===== src/rtl/bus_arbiter_n_if.sv =====
// bus_arbiter_n_if: requester-side and memory-side bus bundle for the N-master arbiter
interface bus_arbiter_n_if #(parameter int NUM_MASTERS = 2);
  localparam int IW = $clog2(NUM_MASTERS);
  logic [NUM_MASTERS-1:0] m_valid;
  logic [NUM_MASTERS-1:0] m_ready;
  logic [32*NUM_MASTERS-1:0] m_addr;
  logic [32*NUM_MASTERS-1:0] m_wdata;
  logic [4*NUM_MASTERS-1:0] m_wstrb;
  logic [31:0] m_rdata;
  logic s_valid;
  logic s_ready;
  logic [31:0] s_addr;
  logic [31:0] s_wdata;
  logic [3:0] s_wstrb;
  logic [31:0] s_rdata;
  logic [IW-1:0] grant_id;
  logic bus_err;
  // environment view: the requesting masters plus the external memory
  modport master (
    output m_valid, m_addr, m_wdata, m_wstrb, s_ready, s_rdata,
    input m_ready, m_rdata, s_valid, s_addr, s_wdata, s_wstrb, grant_id, bus_err
  );
  // arbiter view
  modport slave (
    input m_valid, m_addr, m_wdata, m_wstrb, s_ready, s_rdata,
    output m_ready, m_rdata, s_valid, s_addr, s_wdata, s_wstrb, grant_id, bus_err
  );
endinterface


===== src/rtl/bus_arbiter_n.sv =====
// bus_arbiter_n: N-master to 1-slave valid/ready arbiter with fixed/round-robin priority and slave timeout
module bus_arbiter_n #(
  parameter int NUM_MASTERS = 2,
  parameter int RR_MODE = 1,
  parameter int TIMEOUT = 0,
  parameter logic [31:0] ERR_RDATA = 32'hDEAD_BEEF
) (
  input logic clk,
  input logic resetn,
  bus_arbiter_n_if.slave bus
);
  localparam int IW = $clog2(NUM_MASTERS);
  typedef enum logic {IDLE, BUSY} state_t;
  state_t state_q, state_d;
  logic [IW-1:0] grant_q, grant_d, ptr_q, ptr_d, win;
  logic [IW:0] cand, nxt;
  logic [31:0] cnt_q, cnt_d, addr_q, addr_d, wdata_q, wdata_d;
  logic [3:0] wstrb_q, wstrb_d;
  logic bus_err_q, bus_err_d;
  // winner scan: walk offsets from farthest to nearest so the highest-priority requester overwrites last
  always_comb begin
    win = '0;
    cand = '0;
    for (int i = NUM_MASTERS - 1; i >= 0; i--) begin
      cand = (RR_MODE != 0) ? {1'b0, ptr_q} + (IW+1)'(i) : (IW+1)'(i);
      cand = (cand >= (IW+1)'(NUM_MASTERS)) ? cand - (IW+1)'(NUM_MASTERS) : cand;
      if (bus.m_valid[cand[IW-1:0]]) win = cand[IW-1:0];
    end
  end
  // next state, request latch, completion and timeout handling
  always_comb begin
    state_d = state_q;
    grant_d = grant_q;
    ptr_d = ptr_q;
    cnt_d = cnt_q;
    addr_d = addr_q;
    wdata_d = wdata_q;
    wstrb_d = wstrb_q;
    bus_err_d = 1'b0;
    bus.m_ready = '0;
    bus.m_rdata = bus.s_rdata;
    nxt = {1'b0, win} + (IW+1)'(1);
    if (state_q == IDLE) begin
      if (|bus.m_valid) begin
        state_d = BUSY;
        grant_d = win;
        cnt_d = '0;
        addr_d = bus.m_addr[32*win +: 32];
        wdata_d = bus.m_wdata[32*win +: 32];
        wstrb_d = bus.m_wstrb[4*win +: 4];
        ptr_d = (RR_MODE == 0) ? ptr_q : (nxt == (IW+1)'(NUM_MASTERS)) ? '0 : nxt[IW-1:0];
      end
    end else if (bus.s_ready) begin
      bus.m_ready[grant_q] = 1'b1;
      state_d = IDLE;
    end else if (TIMEOUT != 0 && cnt_q == 32'(TIMEOUT - 1)) begin
      bus.m_ready[grant_q] = 1'b1;
      bus.m_rdata = ERR_RDATA;
      bus_err_d = 1'b1;
      state_d = IDLE;
    end else begin
      cnt_d = cnt_q + 32'd1;
    end
  end
  // state and request registers; reset aborts any access in flight
  always_ff @(posedge clk or negedge resetn) begin
    if (!resetn) begin
      state_q <= IDLE;
      grant_q <= '0;
      ptr_q <= '0;
      cnt_q <= '0;
      addr_q <= '0;
      wdata_q <= '0;
      wstrb_q <= '0;
      bus_err_q <= 1'b0;
    end else begin
      state_q <= state_d;
      grant_q <= grant_d;
      ptr_q <= ptr_d;
      cnt_q <= cnt_d;
      addr_q <= addr_d;
      wdata_q <= wdata_d;
      wstrb_q <= wstrb_d;
      bus_err_q <= bus_err_d;
    end
  end
  assign bus.s_valid = (state_q == BUSY);
  assign bus.s_addr = addr_q;
  assign bus.s_wdata = wdata_q;
  assign bus.s_wstrb = wstrb_q;
  assign bus.grant_id = grant_q;
  assign bus.bus_err = bus_err_q;
endmodule


===== src/flat_wrapper.sv =====
// flat-port wrapper written by rule: the top's interface ports become plain ports
module bus_arbiter_n_flat 
#(
  parameter int NUM_MASTERS = 2,
  parameter int RR_MODE = 1,
  parameter int TIMEOUT = 0,
  parameter logic [31:0] ERR_RDATA = 32'hDEAD_BEEF
)
  (clk, resetn, bus_m_valid, bus_m_addr, bus_m_wdata, bus_m_wstrb, bus_s_ready, bus_s_rdata, bus_m_ready, bus_m_rdata, bus_s_valid, bus_s_addr, bus_s_wdata, bus_s_wstrb, bus_grant_id, bus_bus_err);
  bus_arbiter_n_if #(.NUM_MASTERS(NUM_MASTERS)) bus_i ();
  input logic clk;
  input logic resetn;
  input wire logic [$bits(bus_i.m_valid)-1:0] bus_m_valid;
  input wire logic [$bits(bus_i.m_addr)-1:0] bus_m_addr;
  input wire logic [$bits(bus_i.m_wdata)-1:0] bus_m_wdata;
  input wire logic [$bits(bus_i.m_wstrb)-1:0] bus_m_wstrb;
  input wire logic [$bits(bus_i.s_ready)-1:0] bus_s_ready;
  input wire logic [$bits(bus_i.s_rdata)-1:0] bus_s_rdata;
  output wire logic [$bits(bus_i.m_ready)-1:0] bus_m_ready;
  output wire logic [$bits(bus_i.m_rdata)-1:0] bus_m_rdata;
  output wire logic [$bits(bus_i.s_valid)-1:0] bus_s_valid;
  output wire logic [$bits(bus_i.s_addr)-1:0] bus_s_addr;
  output wire logic [$bits(bus_i.s_wdata)-1:0] bus_s_wdata;
  output wire logic [$bits(bus_i.s_wstrb)-1:0] bus_s_wstrb;
  output wire logic [$bits(bus_i.grant_id)-1:0] bus_grant_id;
  output wire logic [$bits(bus_i.bus_err)-1:0] bus_bus_err;
  assign bus_i.m_valid = bus_m_valid;
  assign bus_i.m_addr = bus_m_addr;
  assign bus_i.m_wdata = bus_m_wdata;
  assign bus_i.m_wstrb = bus_m_wstrb;
  assign bus_i.s_ready = bus_s_ready;
  assign bus_i.s_rdata = bus_s_rdata;
  assign bus_m_ready = bus_i.m_ready;
  assign bus_m_rdata = bus_i.m_rdata;
  assign bus_s_valid = bus_i.s_valid;
  assign bus_s_addr = bus_i.s_addr;
  assign bus_s_wdata = bus_i.s_wdata;
  assign bus_s_wstrb = bus_i.s_wstrb;
  assign bus_grant_id = bus_i.grant_id;
  assign bus_bus_err = bus_i.bus_err;
  bus_arbiter_n #(.NUM_MASTERS(NUM_MASTERS), .RR_MODE(RR_MODE), .TIMEOUT(TIMEOUT), .ERR_RDATA(ERR_RDATA)) u_core (.clk(clk), .resetn(resetn), .bus(bus_i));
endmodule

===== config.mk =====
export PLATFORM = asap7
export DESIGN_NAME = bus_arbiter_n_flat
export DESIGN_NICKNAME = d
export VERILOG_FILES = /design/src/rtl/bus_arbiter_n_if.sv /design/src/rtl/bus_arbiter_n.sv /design/src/flat_wrapper.sv
export SDC_FILE = /design/constraint.sdc
export NUM_CORES = 1
export LEC_CHECK = 0
export ABC_CLOCK_PERIOD_IN_PS = 240
export BUFFER_PORTS_ARGS = -buffer_cell BUFx2_ASAP7_75t_R
export CAP_MARGIN = 20
export CORE_MARGIN = 3
export CORE_UTILIZATION = 43
export CORNER = TC
export DETAILED_ROUTE_END_ITERATION = 10
export HOLD_SLACK_MARGIN = 2.0
export PLACE_DENSITY = 0.82
export SKIP_CTS_REPAIR_TIMING = 1
export SLEW_MARGIN = 20
export SYNTH_ARGS = -nofsm -noshare
export SYNTH_HDL_FRONTEND = slang
export SYNTH_SLANG_ARGS = --single-unit
export TNS_END_PERCENT = 30

===== constraint.sdc =====
# times in ps, capacitances in fF
create_clock -name clk -period 240 [get_ports clk]
set_input_delay 36 -clock clk [delete_from_list [all_inputs] [get_ports clk]]
set_output_delay 36 -clock clk [all_outputs]
set_load 5 [all_outputs]

==> results of run 1 <==
## cells by family after synthesis
kind of cell,count (synthesis),synth area share (%)
buf+inv,129,16.73
simple gates,2,0.3671
flops,71,56.47
compound gates,74,26.25
other cells,2,0.1835
## registers in the layout, indices dropped and copies added, names as in the netlist
name / flops
u_core.bus.s_addr: 32
u_core.bus.s_wdata: 32
u_core.bus.s_wstrb: 4
u_core.bus.grant_id: 1
u_core.bus.s_valid: 1
u_core.ptr_q: 1
## power breakdown
part / internal, mW / switching, mW
Combinational: 0.389 / 0.556
Sequential: 0.540 / 0.0480
Clock: 0.0848 / 0.112
Total: 1.01 / 0.716
## through the flow
stage               TNS (ps)  hold slack (ps)
finish                -26.87           -2.825
global route          -54.83           -9.711
CTS                   -32.25           -21.58
detailed placement         0            53.40
global placement           0            53.22
floorplan                  0            14.84
## placed cells by master (no fill, tap or decap)
cell / Yosys / routed
BUFx2_ASAP7_75t_R: 43 / 344
INVx1_ASAP7_75t_R: 72 / 72
DFFASRHQNx1_ASAP7_75t_R: 71 / 71
TIEHIx1_ASAP7_75t_R: 1 / 71
AO222x2_ASAP7_75t_R: 68 / 68
BUFx3_ASAP7_75t_R: 8 / 7
BUFx6f_ASAP7_75t_R: 2 / 4
AND3x1_ASAP7_75t_R: 2 / 2
OA211x2_ASAP7_75t_R: 2 / 2
AO21x1_ASAP7_75t_R: 3 / 2
BUFx10_ASAP7_75t_R: 0 / 2
INVx2_ASAP7_75t_R: 1 / 1
AO21x2_ASAP7_75t_R: 0 / 1
OAI21x1_ASAP7_75t_R: 1 / 1
TIELOx1_ASAP7_75t_R: 1 / 1
BUFx8_ASAP7_75t_R: 0 / 1
## worst paths after layout
| kind | startpoint | endpoint | slack [ps] |
|---|---|---|---|
| setup / recovery | u_core.bus.s_valid | bus_m_ready[0] | -7 |
| setup reg to reg | u_core.bus.s_valid | u_core.bus.s_addr[20] | -3 |
| min in group asynchronous | resetn | u_core.bus.s_wdata[22] | 20 |
| max in group asynchronous | resetn | u_core.bus.s_wdata[4] | 166 |
| hold / removal | bus_m_addr[8] | u_core.bus.s_addr[8] | -3 |
| hold reg to reg | u_core.bus.s_addr[7] | u_core.bus.s_addr[7] | 75 |
## routing by layer
metal / wire (um) / global-route usage [%] / vias to the layer above / part of all wire (%)
M1: - / - / 1651 / -
M2: 487 / 11.89 / 2359 / 25
M3: 768 / 10.74 / 486 / 40
M4: 388 / 7.268 / 175 / 20
M5: 270 / 6.453 / 20 / 14
M6: 3 / 0.2912 / 0 / 0.16
M7: 0 / 0 / - / 0
## worst max-delay path: cells and delay by family, from the launching register on
| family | cells | cell delay, ps |
|---|---|---|
| buffers and inverters | 2 | 43 |
| DFF | 1 | 76 |
| and+or+nand+nor | 1 | 26 |
## layout make-up
type	count	area, sq um	share of cell area (%)
multi-input cells	76	12.70	16.92
repair buffers	343	25.53	34.02
flip-flops and latches	71	26.91	35.87
well taps	76	2.216	2.953
clock buffers	15	1.327	1.768
tie cells	72	3.149	4.197
inverters	73	3.208	4.274
==> reports/results.txt, run 1 <==
The flow ran to the end, but the final reports show violations. The checks that failed: negative hold slack, negative setup slack. On the worst path, the slowest cell contributes a delay of 76 ps.

The number of max-cap violations is 0, and the setup violation total in the final timing report is 14. Summing all placed instances gives a cell area of 64.49 sq um. For this design, the slowest cell found on the critical path is DFFASRHQNx1_ASAP7_75t_R. The run gives 44.34% as the initial core utilization. The synthesized design contains 71 register bits.

The clock reaches the later pin of the worst-skew pair after 64 ps. In the post-synthesis netlist, the cell with the most instances is INVx1_ASAP7_75t_R. For the number of max-slew violations in the final report, the log shows 0.

The weighted congestion reported at the end of routability-driven placement was 0.5498; the post-route DRC violation count was 0. TritonCTS built the clock tree. Of the available clock period, the critical path in the final layout requires 102.9%.

Critical path class: reg -> out. Dividing the detail-routed wire length by the instance count gives 2.642 um. For this run the aggregate overflow at the end of global routing stands at 0.

During placement, the flow inserted port buffers numbering 212. In this run the cell area of the synthesized design comes to 47.66 sq um. Type of origin of the critical path: a register.

Data on the critical path arrives at its endpoint at 211 ps. The run gives 819 as the final net count. For the fraction of the yosys area taken by sequential cells, the log shows 56.47%. For this block, the initial DRC count from the detailed router was 186. The final routed wirelength across all metal layers was 1918 um.

The distinct cell type count of the synthesized netlist is 15. The core region is 107.5 sq um. The time the worst path needs with I/O delays and setup was 246.9 ps. The instance count along the most critical hold path works out to 2. In this run the number of H-tree levels came out at 3. Summing all non-filler instances in the final layout gives an area of 75.04 sq um. Headroom to the max-slew limit came out at 56.39%. Cells fill 69.82% of the core in the end. The post-route netlist has 66.15% of its cells at a drive strength greater than 1.

Timing analysis after detailed placement gives a worst setup slack of 10.52 ps. The worst setup path is captured at an output port. The depth of the worst register-to-register path was 3; the fraction of synthesized cell area taken by the top area cell type was 56.47%. Across every metal layer, demand over resource in global routing totals 7.175%. In this run, CTS created clock tree buffers numbering 9. The top-level I/O count is 278.

The commonest cells after synthesis are INVx1_ASAP7_75t_R (72), DFFASRHQNx1_ASAP7_75t_R (71), AO222x2_ASAP7_75t_R (68), BUFx2_ASAP7_75t_R (43), BUFx3_ASAP7_75t_R (8). The run gives 3,957 as the number of global-route vias before repair. The critical path goes through INVx2 -> AND3x1 -> BUFx3.

The die covers 273.2 sq um. The routed layout has 4,691 vias. The final-layout worst hold slack was -2.825 ps. Clock skew on the completed layout was measured at 6.922 ps. The number of cells after detailed placement was 587; the vias per cell was 6.461. The share of synthesized flip-flops with an asynchronous set or reset is 100.0%. The design draws 1.730 mW. The post-synthesis to final-layout area growth was 57.45%; the number of hold-slack violations in the final timing report was 18.

The finished layout holds 726 standard cells, fillers aside. For the number of fillers in the final layout, the log shows 489. Static timing analysis puts the maximum clock frequency at 4.051 GHz. For the HPWL reported at the end of detailed placement, the log shows 1431 um. The clock net in this run drives a total of 71 sinks. Before antenna repair, the detailed router went through 4 iterations. The worst hold-check path type was in -> reg.

DFFASRHQNx1_ASAP7_75t_R takes more of the synthesized area than any other cell. Data on the critical path is required at its endpoint by 204 ps. The clock passes through at most 2 buffers. For this run, the leading register cell type out of synthesis is DFFASRHQNx1_ASAP7_75t_R. The setup slack of the critical path after layout was -6.873 ps.

Along the worst path, the maximum fanout reaches 4. Maximum number of pins on one net before global-route repair: 72. Clock tree root driver cell: BUFx2_ASAP7_75t_R. 0 antenna diodes ended up in the layout. The ratio of total power to cell area is 23,060 nW/um^2.

Clock-pin slew was measured on the worst setup and hold paths at 34 ps. Once detail routing completed, the nets flagged for antenna violations numbered 0. The count of warnings emitted by yosys is 1, and the highest ir drop seen on vdd is 10,450 uV. In this run the static leakage power is 49.38 nW. The first-pass GRT wire length came out at 2361 um. Setup repair after global routing could not meet its margin everywhere.

The synthesized netlist cell count was 278; the die span in y was 16.53 um. The mean cell area of the mapped netlist was 0.1714 sq um; the slew at the pin with the worst max-slew slack was 139.5 ps. The floorplan die width works out to 16.53 um. After synthesis, the cell types taking the most area are DFFASRHQNx1_ASAP7_75t_R (56%), AO222x2_ASAP7_75t_R (25%), INVx1_ASAP7_75t_R (6.6%), BUFx2_ASAP7_75t_R (6.6%), BUFx3_ASAP7_75t_R (1.5%). The tools report the standard-cell row count as 38.
Power figures use the tool's default switching activity.
==> inputs of run 2 (changes only) <==
--- a/config.mk
+++ b/config.mk
@@ -8,12 +8,15 @@
 export ABC_CLOCK_PERIOD_IN_PS = 240
 export BUFFER_PORTS_ARGS = -buffer_cell BUFx2_ASAP7_75t_R
 export CAP_MARGIN = 20
+export CELL_PAD_IN_SITES_DETAIL_PLACEMENT = 1
+export CELL_PAD_IN_SITES_GLOBAL_PLACEMENT = 2
 export CORE_MARGIN = 3
-export CORE_UTILIZATION = 43
+export CORE_UTILIZATION = 25
 export CORNER = TC
 export DETAILED_ROUTE_END_ITERATION = 10
 export HOLD_SLACK_MARGIN = 2.0
-export PLACE_DENSITY = 0.82
+export PLACE_DENSITY = 0.81
+export REMOVE_ABC_BUFFERS = 1
 export SKIP_CTS_REPAIR_TIMING = 1
 export SLEW_MARGIN = 20
 export SYNTH_ARGS = -nofsm -noshare
==> reports/results.txt, run 2 (same netlist as run 1, synthesis figures left out) <==
The critical path class was reg -> reg (was reg -> out). The end point of the most critical hold path was u_core.bus.s_wdata[17] (was u_core.bus.s_addr[8]). The tools report the setup TNS as -9.420 ps (was -26.87 ps). The stage delay of the slowest cell on the critical path works out to 68 ps (was 76 ps). The HPWL reported at the end of detailed placement was 1652 um (was 1431 um). The post-route DRC violation count is 0 (unchanged).

Worst path cell trace: BUFx3 -> OA211x2 -> BUFx6f -> AO222x2 (was INVx2 -> AND3x1 -> BUFx3). The time the worst path needs with I/O delays and setup works out to 242.6 ps (was 246.9 ps). The worst hold-check path type is in -> reg (unchanged). The violation count after the first detailed-routing iteration is 124 (was 186), and the first-pass detailed-route iteration total is 4 (unchanged).

For the number of hold-slack violations in the final timing report, the log shows 1 (was 18). The kind of end point of the critical path was a register (was an output port). The total design power came out at 1.774 mW (was 1.730 mW). The floorplan die width works out to 19.81 um (was 16.53 um). The per-cell routed wire length is 2.934 um (was 2.642 um).

The final-layout worst hold slack was -0.2885 ps (was -2.825 ps). The setup slack of the critical path after layout is -2.605 ps (was -6.873 ps), and the setup clock skew after layout is 3.939 ps (was 6.922 ps). Type of origin of the critical path: a register (unchanged). The number of fillers in the final layout came out at 1,222 (was 489). The number of max-cap violations is 0 (unchanged).

Highest ir drop seen on vdd: 4041 uV (was 10,450 uV). The slew at the pin with the worst max-slew slack is 136.1 ps (was 139.5 ps), and the overall die area is 392.3 sq um (was 273.2 sq um). The depth of the worst register-to-register path came out at 4 (was 3). Failing checks: negative hold slack, negative setup slack (unchanged). Vias per cell: 6.224 (was 6.461). The final net count came out at 823 (was 819). The tools report the arrival time of the worst setup path as 298 ps (was 211 ps). The area of the core is 185.9 sq um (was 107.5 sq um), and the number of nets still failing antenna checks after routing is 0 (unchanged). The setup violation total in the final timing report is 12 (was 14), and the count of buffers inserted at the top-level ports is 212 (unchanged).

TritonCTS built the clock tree. The period utilization was 101.1% (was 102.9%). The tools report the clock tree root driver cell as BUFx4_ASAP7_75t_R (was BUFx2_ASAP7_75t_R). The run gives -3 ps (about the same) as the worst setup slack for register-to-register paths. The count of clock tree sinks came out at 71 (unchanged). The run gives 72 (unchanged) as the maximum number of pins on one net before global-route repair. The highest clock rate is 4.122 GHz (was 4.051 GHz), and the worst-case clock buffer depth is 2 (unchanged). The peak fanout along the critical path works out to 32 (was 4).

The tools report the final routed wirelength across all metal layers as 2209 um (was 1918 um). For the top-level I/O count, the log shows 278 (unchanged). Most common library cell in the layout ignoring fill and taps: BUFx2_ASAP7_75t_R (unchanged). The tools report the reported leakage power as 50.54 nW (was 49.38 nW). The tools report the number of global-route vias before repair as 4,119 (was 3,957). Post-placement worst setup slack: 19.33 ps (was 10.52 ps). The number of cells on the critical path was 4 (was 3); the total congestion overflow was 0 (unchanged). The number of clock buffers inserted by TritonCTS came out at 9 (unchanged).

Detailed-route via count: 4,687 (was 4,691). Setup repair after global routing could not meet its margin everywhere. The top cell family by delay on the critical path is compound AO/OA/AOI/OAI gates (was flip-flops). The count of buffering cells on the critical path with inverters included is 2 (unchanged).

The ratio of total power to cell area works out to 23,200 nW/um^2 (was 23,060 nW/um^2). The worst min-delay path startpoint was bus_m_wdata[17] (was bus_m_addr[8]). The standard-cell row count came out at 50 (was 38). The initial core utilization came out at 25.64% (was 44.34%). The clock-pin slew on the worst setup and hold paths was 21 ps (was 34 ps); the headroom to the max-slew limit was 57.48% (was 56.39%).

The fraction of layout instances using a drive strength above 1 is 66.46% (was 66.15%). The count of H-tree levels built during CTS is 3 (unchanged). The instance count along the most critical hold path was 2 (unchanged); the number of max-slew violations in the final report was 0 (unchanged). The run finished, with violations left.

Most frequent cells in the layout: BUFx2_ASAP7_75t_R (338), INVx1_ASAP7_75t_R (71), DFFASRHQNx1_ASAP7_75t_R (71), TIEHIx1_ASAP7_75t_R (71), AO222x2_ASAP7_75t_R (68) (was BUFx2_ASAP7_75t_R (344), INVx1_ASAP7_75t_R (72), DFFASRHQNx1_ASAP7_75t_R (71), TIEHIx1_ASAP7_75t_R (71), AO222x2_ASAP7_75t_R (68)). Area of the multi-input gates: 12.70 sq um (unchanged). The worst-path cell with the longest stage delay was DFFASRHQNx1_ASAP7_75t_R (unchanged). For the area used by sequential logic in the layout, the log shows 26.91 sq um (unchanged). The post-synthesis to final-layout area growth came out at 60.39% (was 57.45%).

The required time reported for the critical path endpoint came out at 295 ps (was 204 ps). The die span in y is 19.81 um (was 16.53 um), and the clock insertion delay at the later pin of the skew report is 62 ps (was 64 ps). The terminus of the critical flop-to-flop path is u_core.bus.s_wdata[8] (was u_core.bus.s_addr[20]).

The weighted congestion reported at the end of routability-driven placement is 0.5362 (was 0.5498), and the first-pass GRT wire length is 2748 um (was 2361 um). The antenna diode instance count came out at 0 (unchanged). The tools report the critical register-to-register path startpoint as u_core.bus.s_valid (unchanged).

Overall routing resource usage: 5.928% (was 7.175%).
## run 2: cell types whose count changed in the layout (fill, tap and decap cells not counted), sizes merged
cell | previous run | this run
BUF | 358 | 361
## run 2: how the worst max path moves through the flow
stage                            start                endpoint  slack (ps)
global route        u_core.bus.s_valid   u_core.bus.s_addr[31]          -8
floorplan           u_core.bus.s_valid    u_core.bus.s_addr[0]        -112
CTS                 u_core.bus.s_valid          bus_m_ready[0]         -17
global placement    u_core.bus.s_valid  u_core.bus.s_wdata[12]          21
detailed placement  u_core.bus.s_valid   u_core.bus.s_wstrb[3]          19
finish              u_core.bus.s_valid   u_core.bus.s_wdata[8]          -3
## run 2: cell type report
cell class	count	area share (%)
tap	100	3.815
inverter	73	4.215
sequential	71	35.21
multi-input combinational	76	16.61
timing repair buffer	347	33.91
clock buffer	14	2.117
tie	72	4.120
## run 2: stage by stage
| step | cells | instance area [sq um] | utilization (%) |
|---|---|---|---|
| 3_3_place_gp | 611 | 65.36 | 35.16 |
| 3_5_place_dp | 611 | 65.36 | 35.16 |
| 5_1_grt | 753 | 76.44 | 41.12 |
| 6_report | 753 | 76.44 | 41.12 |
| 2_1_floorplan | 292 | 45.96 | - |
| 4_1_cts | 625 | 66.98 | 36.03 |
## run 2: layer usage
layer	wire length, um	global-route usage [%]
M2	609	9.181
M6	40	1.180
M4	411	6.556
M5	271	5.100
M7	0	0
M3	876	8.712
## run 2: power by group
part | total [mW] | internal, mW | switching [mW]
clock network | 0.235 | 0.121 | 0.115
logic | 0.949 | 0.391 | 0.558
registers | 0.589 | 0.542 | 0.0473
total | 1.77 | 1.05 | 0.720
==> inputs of run 3 (changes only) <==
--- a/config.mk
+++ b/config.mk
@@ -13,10 +13,12 @@
 export CORE_MARGIN = 3
 export CORE_UTILIZATION = 25
 export CORNER = TC
+export CTS_BUF_LIST = BUFx4_ASAP7_75t_R
 export DETAILED_ROUTE_END_ITERATION = 10
 export HOLD_SLACK_MARGIN = 2.0
 export PLACE_DENSITY = 0.81
 export REMOVE_ABC_BUFFERS = 1
+export SETUP_SLACK_MARGIN = 30.0
 export SKIP_CTS_REPAIR_TIMING = 1
 export SLEW_MARGIN = 20
 export SYNTH_ARGS = -nofsm -noshare
==> reports/results.txt, run 3 (same netlist as run 1, synthesis figures left out) <==
The most common library cell in the layout ignoring fill and taps was BUFx2_ASAP7_75t_R (unchanged). The run finished, with violations left. The count of buffers inserted at the top-level ports works out to 212 (unchanged). The tools report the total design power as 1.836 mW (was 1.774 mW).

The worst-case clock buffer depth was 2 (unchanged). The worst-path cell with the longest stage delay was DFFASRHQNx1_ASAP7_75t_R (unchanged). The per-cell routed wire length was 3.000 um (was 2.934 um). For the HPWL reported at the end of detailed placement, the log shows 1652 um (unchanged).

Most frequent cells in the layout: BUFx2_ASAP7_75t_R (271), BUFx3_ASAP7_75t_R (72), DFFASRHQNx1_ASAP7_75t_R (71), TIEHIx1_ASAP7_75t_R (71), INVx1_ASAP7_75t_R (70) (was BUFx2_ASAP7_75t_R (338), INVx1_ASAP7_75t_R (71), DFFASRHQNx1_ASAP7_75t_R (71), TIEHIx1_ASAP7_75t_R (71), AO222x2_ASAP7_75t_R (68)). Combinational fraction of design power: 56.8% (was 53.5%). Failing checks: negative hold slack, negative setup slack (unchanged).

Critical path class: reg -> reg (unchanged). The number of fillers in the final layout was 1,217 (was 1,222). The power share of the sequential group is 32.2% (was 33.2%), and the switching power of the nets is 0.7378 mW (was 0.7202 mW).

The share of total power consumed by net switching is 40.19% (was 40.61%). The worst hold-check path type is in -> reg (unchanged). The run gives 25.64% (unchanged) as the initial core utilization. Count of H-tree levels built during CTS: 3 (unchanged). The ratio of total power to cell area was 23,290 nW/um^2 (was 23,200 nW/um^2); the first-pass detailed-route iteration total was 4 (unchanged).

The peak fanout along the critical path was 33 (was 32). The number of nets still failing antenna checks after routing was 0 (unchanged). The logs give 3882 uV (was 4041 uV) for the highest ir drop seen on vdd and 72 (unchanged) for the maximum number of pins on one net before global-route repair. The tools report the number of max-slew violations in the final report as 0 (unchanged). The final net count came out at 832 (was 823). The internal power of the cells is 1.098 mW (was 1.053 mW). The stage delay of the slowest cell on the critical path was 69 ps (was 68 ps); the number of global-route vias before repair was 4,119 (unchanged). The tools report the arrival time of the worst setup path as 307 ps (was 298 ps). The total congestion overflow came out at 0 (unchanged).

Worst path cell trace: BUFx3 -> OA211x2 -> BUFx12f -> AO222x2 (was BUFx3 -> OA211x2 -> BUFx6f -> AO222x2). The kind of end point of the critical path is a register (unchanged). For the overall routing resource usage, the log shows 5.932% (was 5.928%). The tools report the overall die area as 392.3 sq um (unchanged). The logs give 3.982 GHz (was 4.122 GHz) for the highest clock rate and 26 (was 12) for the setup violation total in the final timing report. The clock-pin slew on the worst setup and hold paths is 22 ps (was 21 ps), and the relative contribution of the clock network to total power is 11.0% (was 13.3%). The run gives 611 (unchanged) as the number of cells after detailed placement. Number of max-cap violations: 0 (unchanged). The amount of wire on M4 after detailed routing was 435 um (was 411 um). The detailed-route via count is 4,719 (was 4,687). The final-layout worst hold slack was -0.3372 ps (was -0.2885 ps).

The area of the core was 185.9 sq um (unchanged). The post-route DRC violation count is 0 (unchanged). The run gives 4.058 ps (was 3.939 ps) as the setup clock skew after layout. The post-synthesis to final-layout area growth is 65.40% (was 60.39%), and the final routed wirelength across all metal layers is 2286 um (was 2209 um).

For the headroom to the max-slew limit, the log shows 55.52% (was 57.48%). The clock insertion delay at the later pin of the skew report came out at 62 ps (about the same). Setup repair after global routing could not meet its margin everywhere.

The fraction of layout instances using a drive strength above 1 is 67.07% (was 66.46%), and the vias per cell is 6.193 (was 6.224). For the reported leakage power, the log shows 55.58 nW (was 50.54 nW). Weighted congestion reported at the end of routability-driven placement: 0.5362 (unchanged).

The standard-cell row count was 50 (unchanged). The run gives 296 ps (was 295 ps) as the required time reported for the critical path endpoint. The logs give 106 (was 124) for the violation count after the first detailed-routing iteration and 621 um (was 609 um) for the M2 routed wirelength after detailed routing. For the antenna diode instance count, the log shows 0 (unchanged). The floorplan die width is 19.81 um (unchanged). TritonCTS built the clock tree. The number of clock buffers inserted by TritonCTS was 9 (unchanged); the setup slack of the critical path after layout was -11.13 ps (was -2.605 ps).

The tools report the type of origin of the critical path as a register (unchanged). The routed length on M3 came out at 908 um (was 876 um). The first-pass GRT wire length is 2748 um (unchanged). The non-filler instance count after layout is 762 (was 753).

The time the worst path needs with I/O delays and setup is 251.1 ps (was 242.6 ps), and the count of clock tree sinks is 71 (unchanged). The top-level I/O count came out at 278 (unchanged). The period utilization came out at 104.6% (was 101.1%). Clock tree root driver cell: BUFx4_ASAP7_75t_R (unchanged). The die span in y is 19.81 um (unchanged), and the slew at the pin with the worst max-slew slack is 142.3 ps (was 136.1 ps). The run gives 1 (unchanged) as the number of hold-slack violations in the final timing report.
run 3: area by class of cell:
type / instances / area [sq um] / area share (%)
timing repair buffer: 356 / 28.62 / 36.30
sequential: 71 / 26.91 / 34.14
multi-input combinational: 76 / 12.70 / 16.11
inverter: 73 / 3.237 / 4.106
tie: 72 / 3.149 / 3.995
tap: 100 / 2.916 / 3.699
clock buffer: 11 / 1.123 / 1.424
clock inverter: 3 / 0.1750 / 0.2219
run 3: path summary, 6_finish.rpt:
check | startpoint | endpoint | slack, ps | cells past startpoint
setup reg to reg | u_core.bus.s_valid | u_core.bus.s_addr[7] | -11 | 4
max in group asynchronous | resetn | u_core.bus.s_wdata[9] | 182 | 3
setup / recovery | u_core.bus.s_valid | u_core.bus.s_addr[7] | -11 | 4
hold / removal | bus_m_wdata[29] | u_core.bus.s_wdata[29] | -0.3 | 2
hold reg to reg | u_core.bus.s_wdata[19] | u_core.bus.s_wdata[19] | 78 | 2
min in group asynchronous | resetn | u_core.bus.s_wdata[12] | 10 | 3
run 3: per-layer routing:
| layer | global-route usage (%) | share of wire, % |
|---|---|---|
| M3 | 8.727 | 40 |
| M4 | 6.556 | 19 |
| M5 | 5.131 | 12 |
| M7 | 0 | 0 |
| M2 | 9.155 | 27 |
| M6 | 1.180 | 1.7 |
run 3: critical path: cells and delay by family, from the launching register on:
| kind | cells | cell delay (ps) |
|---|---|---|
| buffers and inverters | 2 | 56 |
| flip-flops | 1 | 69 |
| AO/OA/AOI/OAI | 2 | 105 |
run 3: power groups by stage:
stage | combinational (mW) | clock, mW | sequential, mW
floorplan | 0.615 | 0 | 0.592
global placement | 0.909 | 0 | 0.596
detailed placement | 0.917 | 0 | 0.600
CTS | 0.919 | 0.207 | 0.590
global route | 1.09 | 0.217 | 0.598
finish | 1.04 | 0.203 | 0.590
run 3: per-stage QoR:
stage	setup TNS [ps]	setup WS (ps)	hold WS, ps	area [sq um]	utilization (%)
final	-152.2	-11.13	-0.3372	78.83	42.41
after global routing	-245.1	-13.30	-5.061	78.83	42.41
after CTS	-34.22	-17.15	-17.11	66.66	35.86
after detailed placement	0	19.33	55.47	65.36	35.16
after global placement	0	20.50	54.38	65.36	35.16
after floorplan	-7902	-112.4	14.84	45.96	-
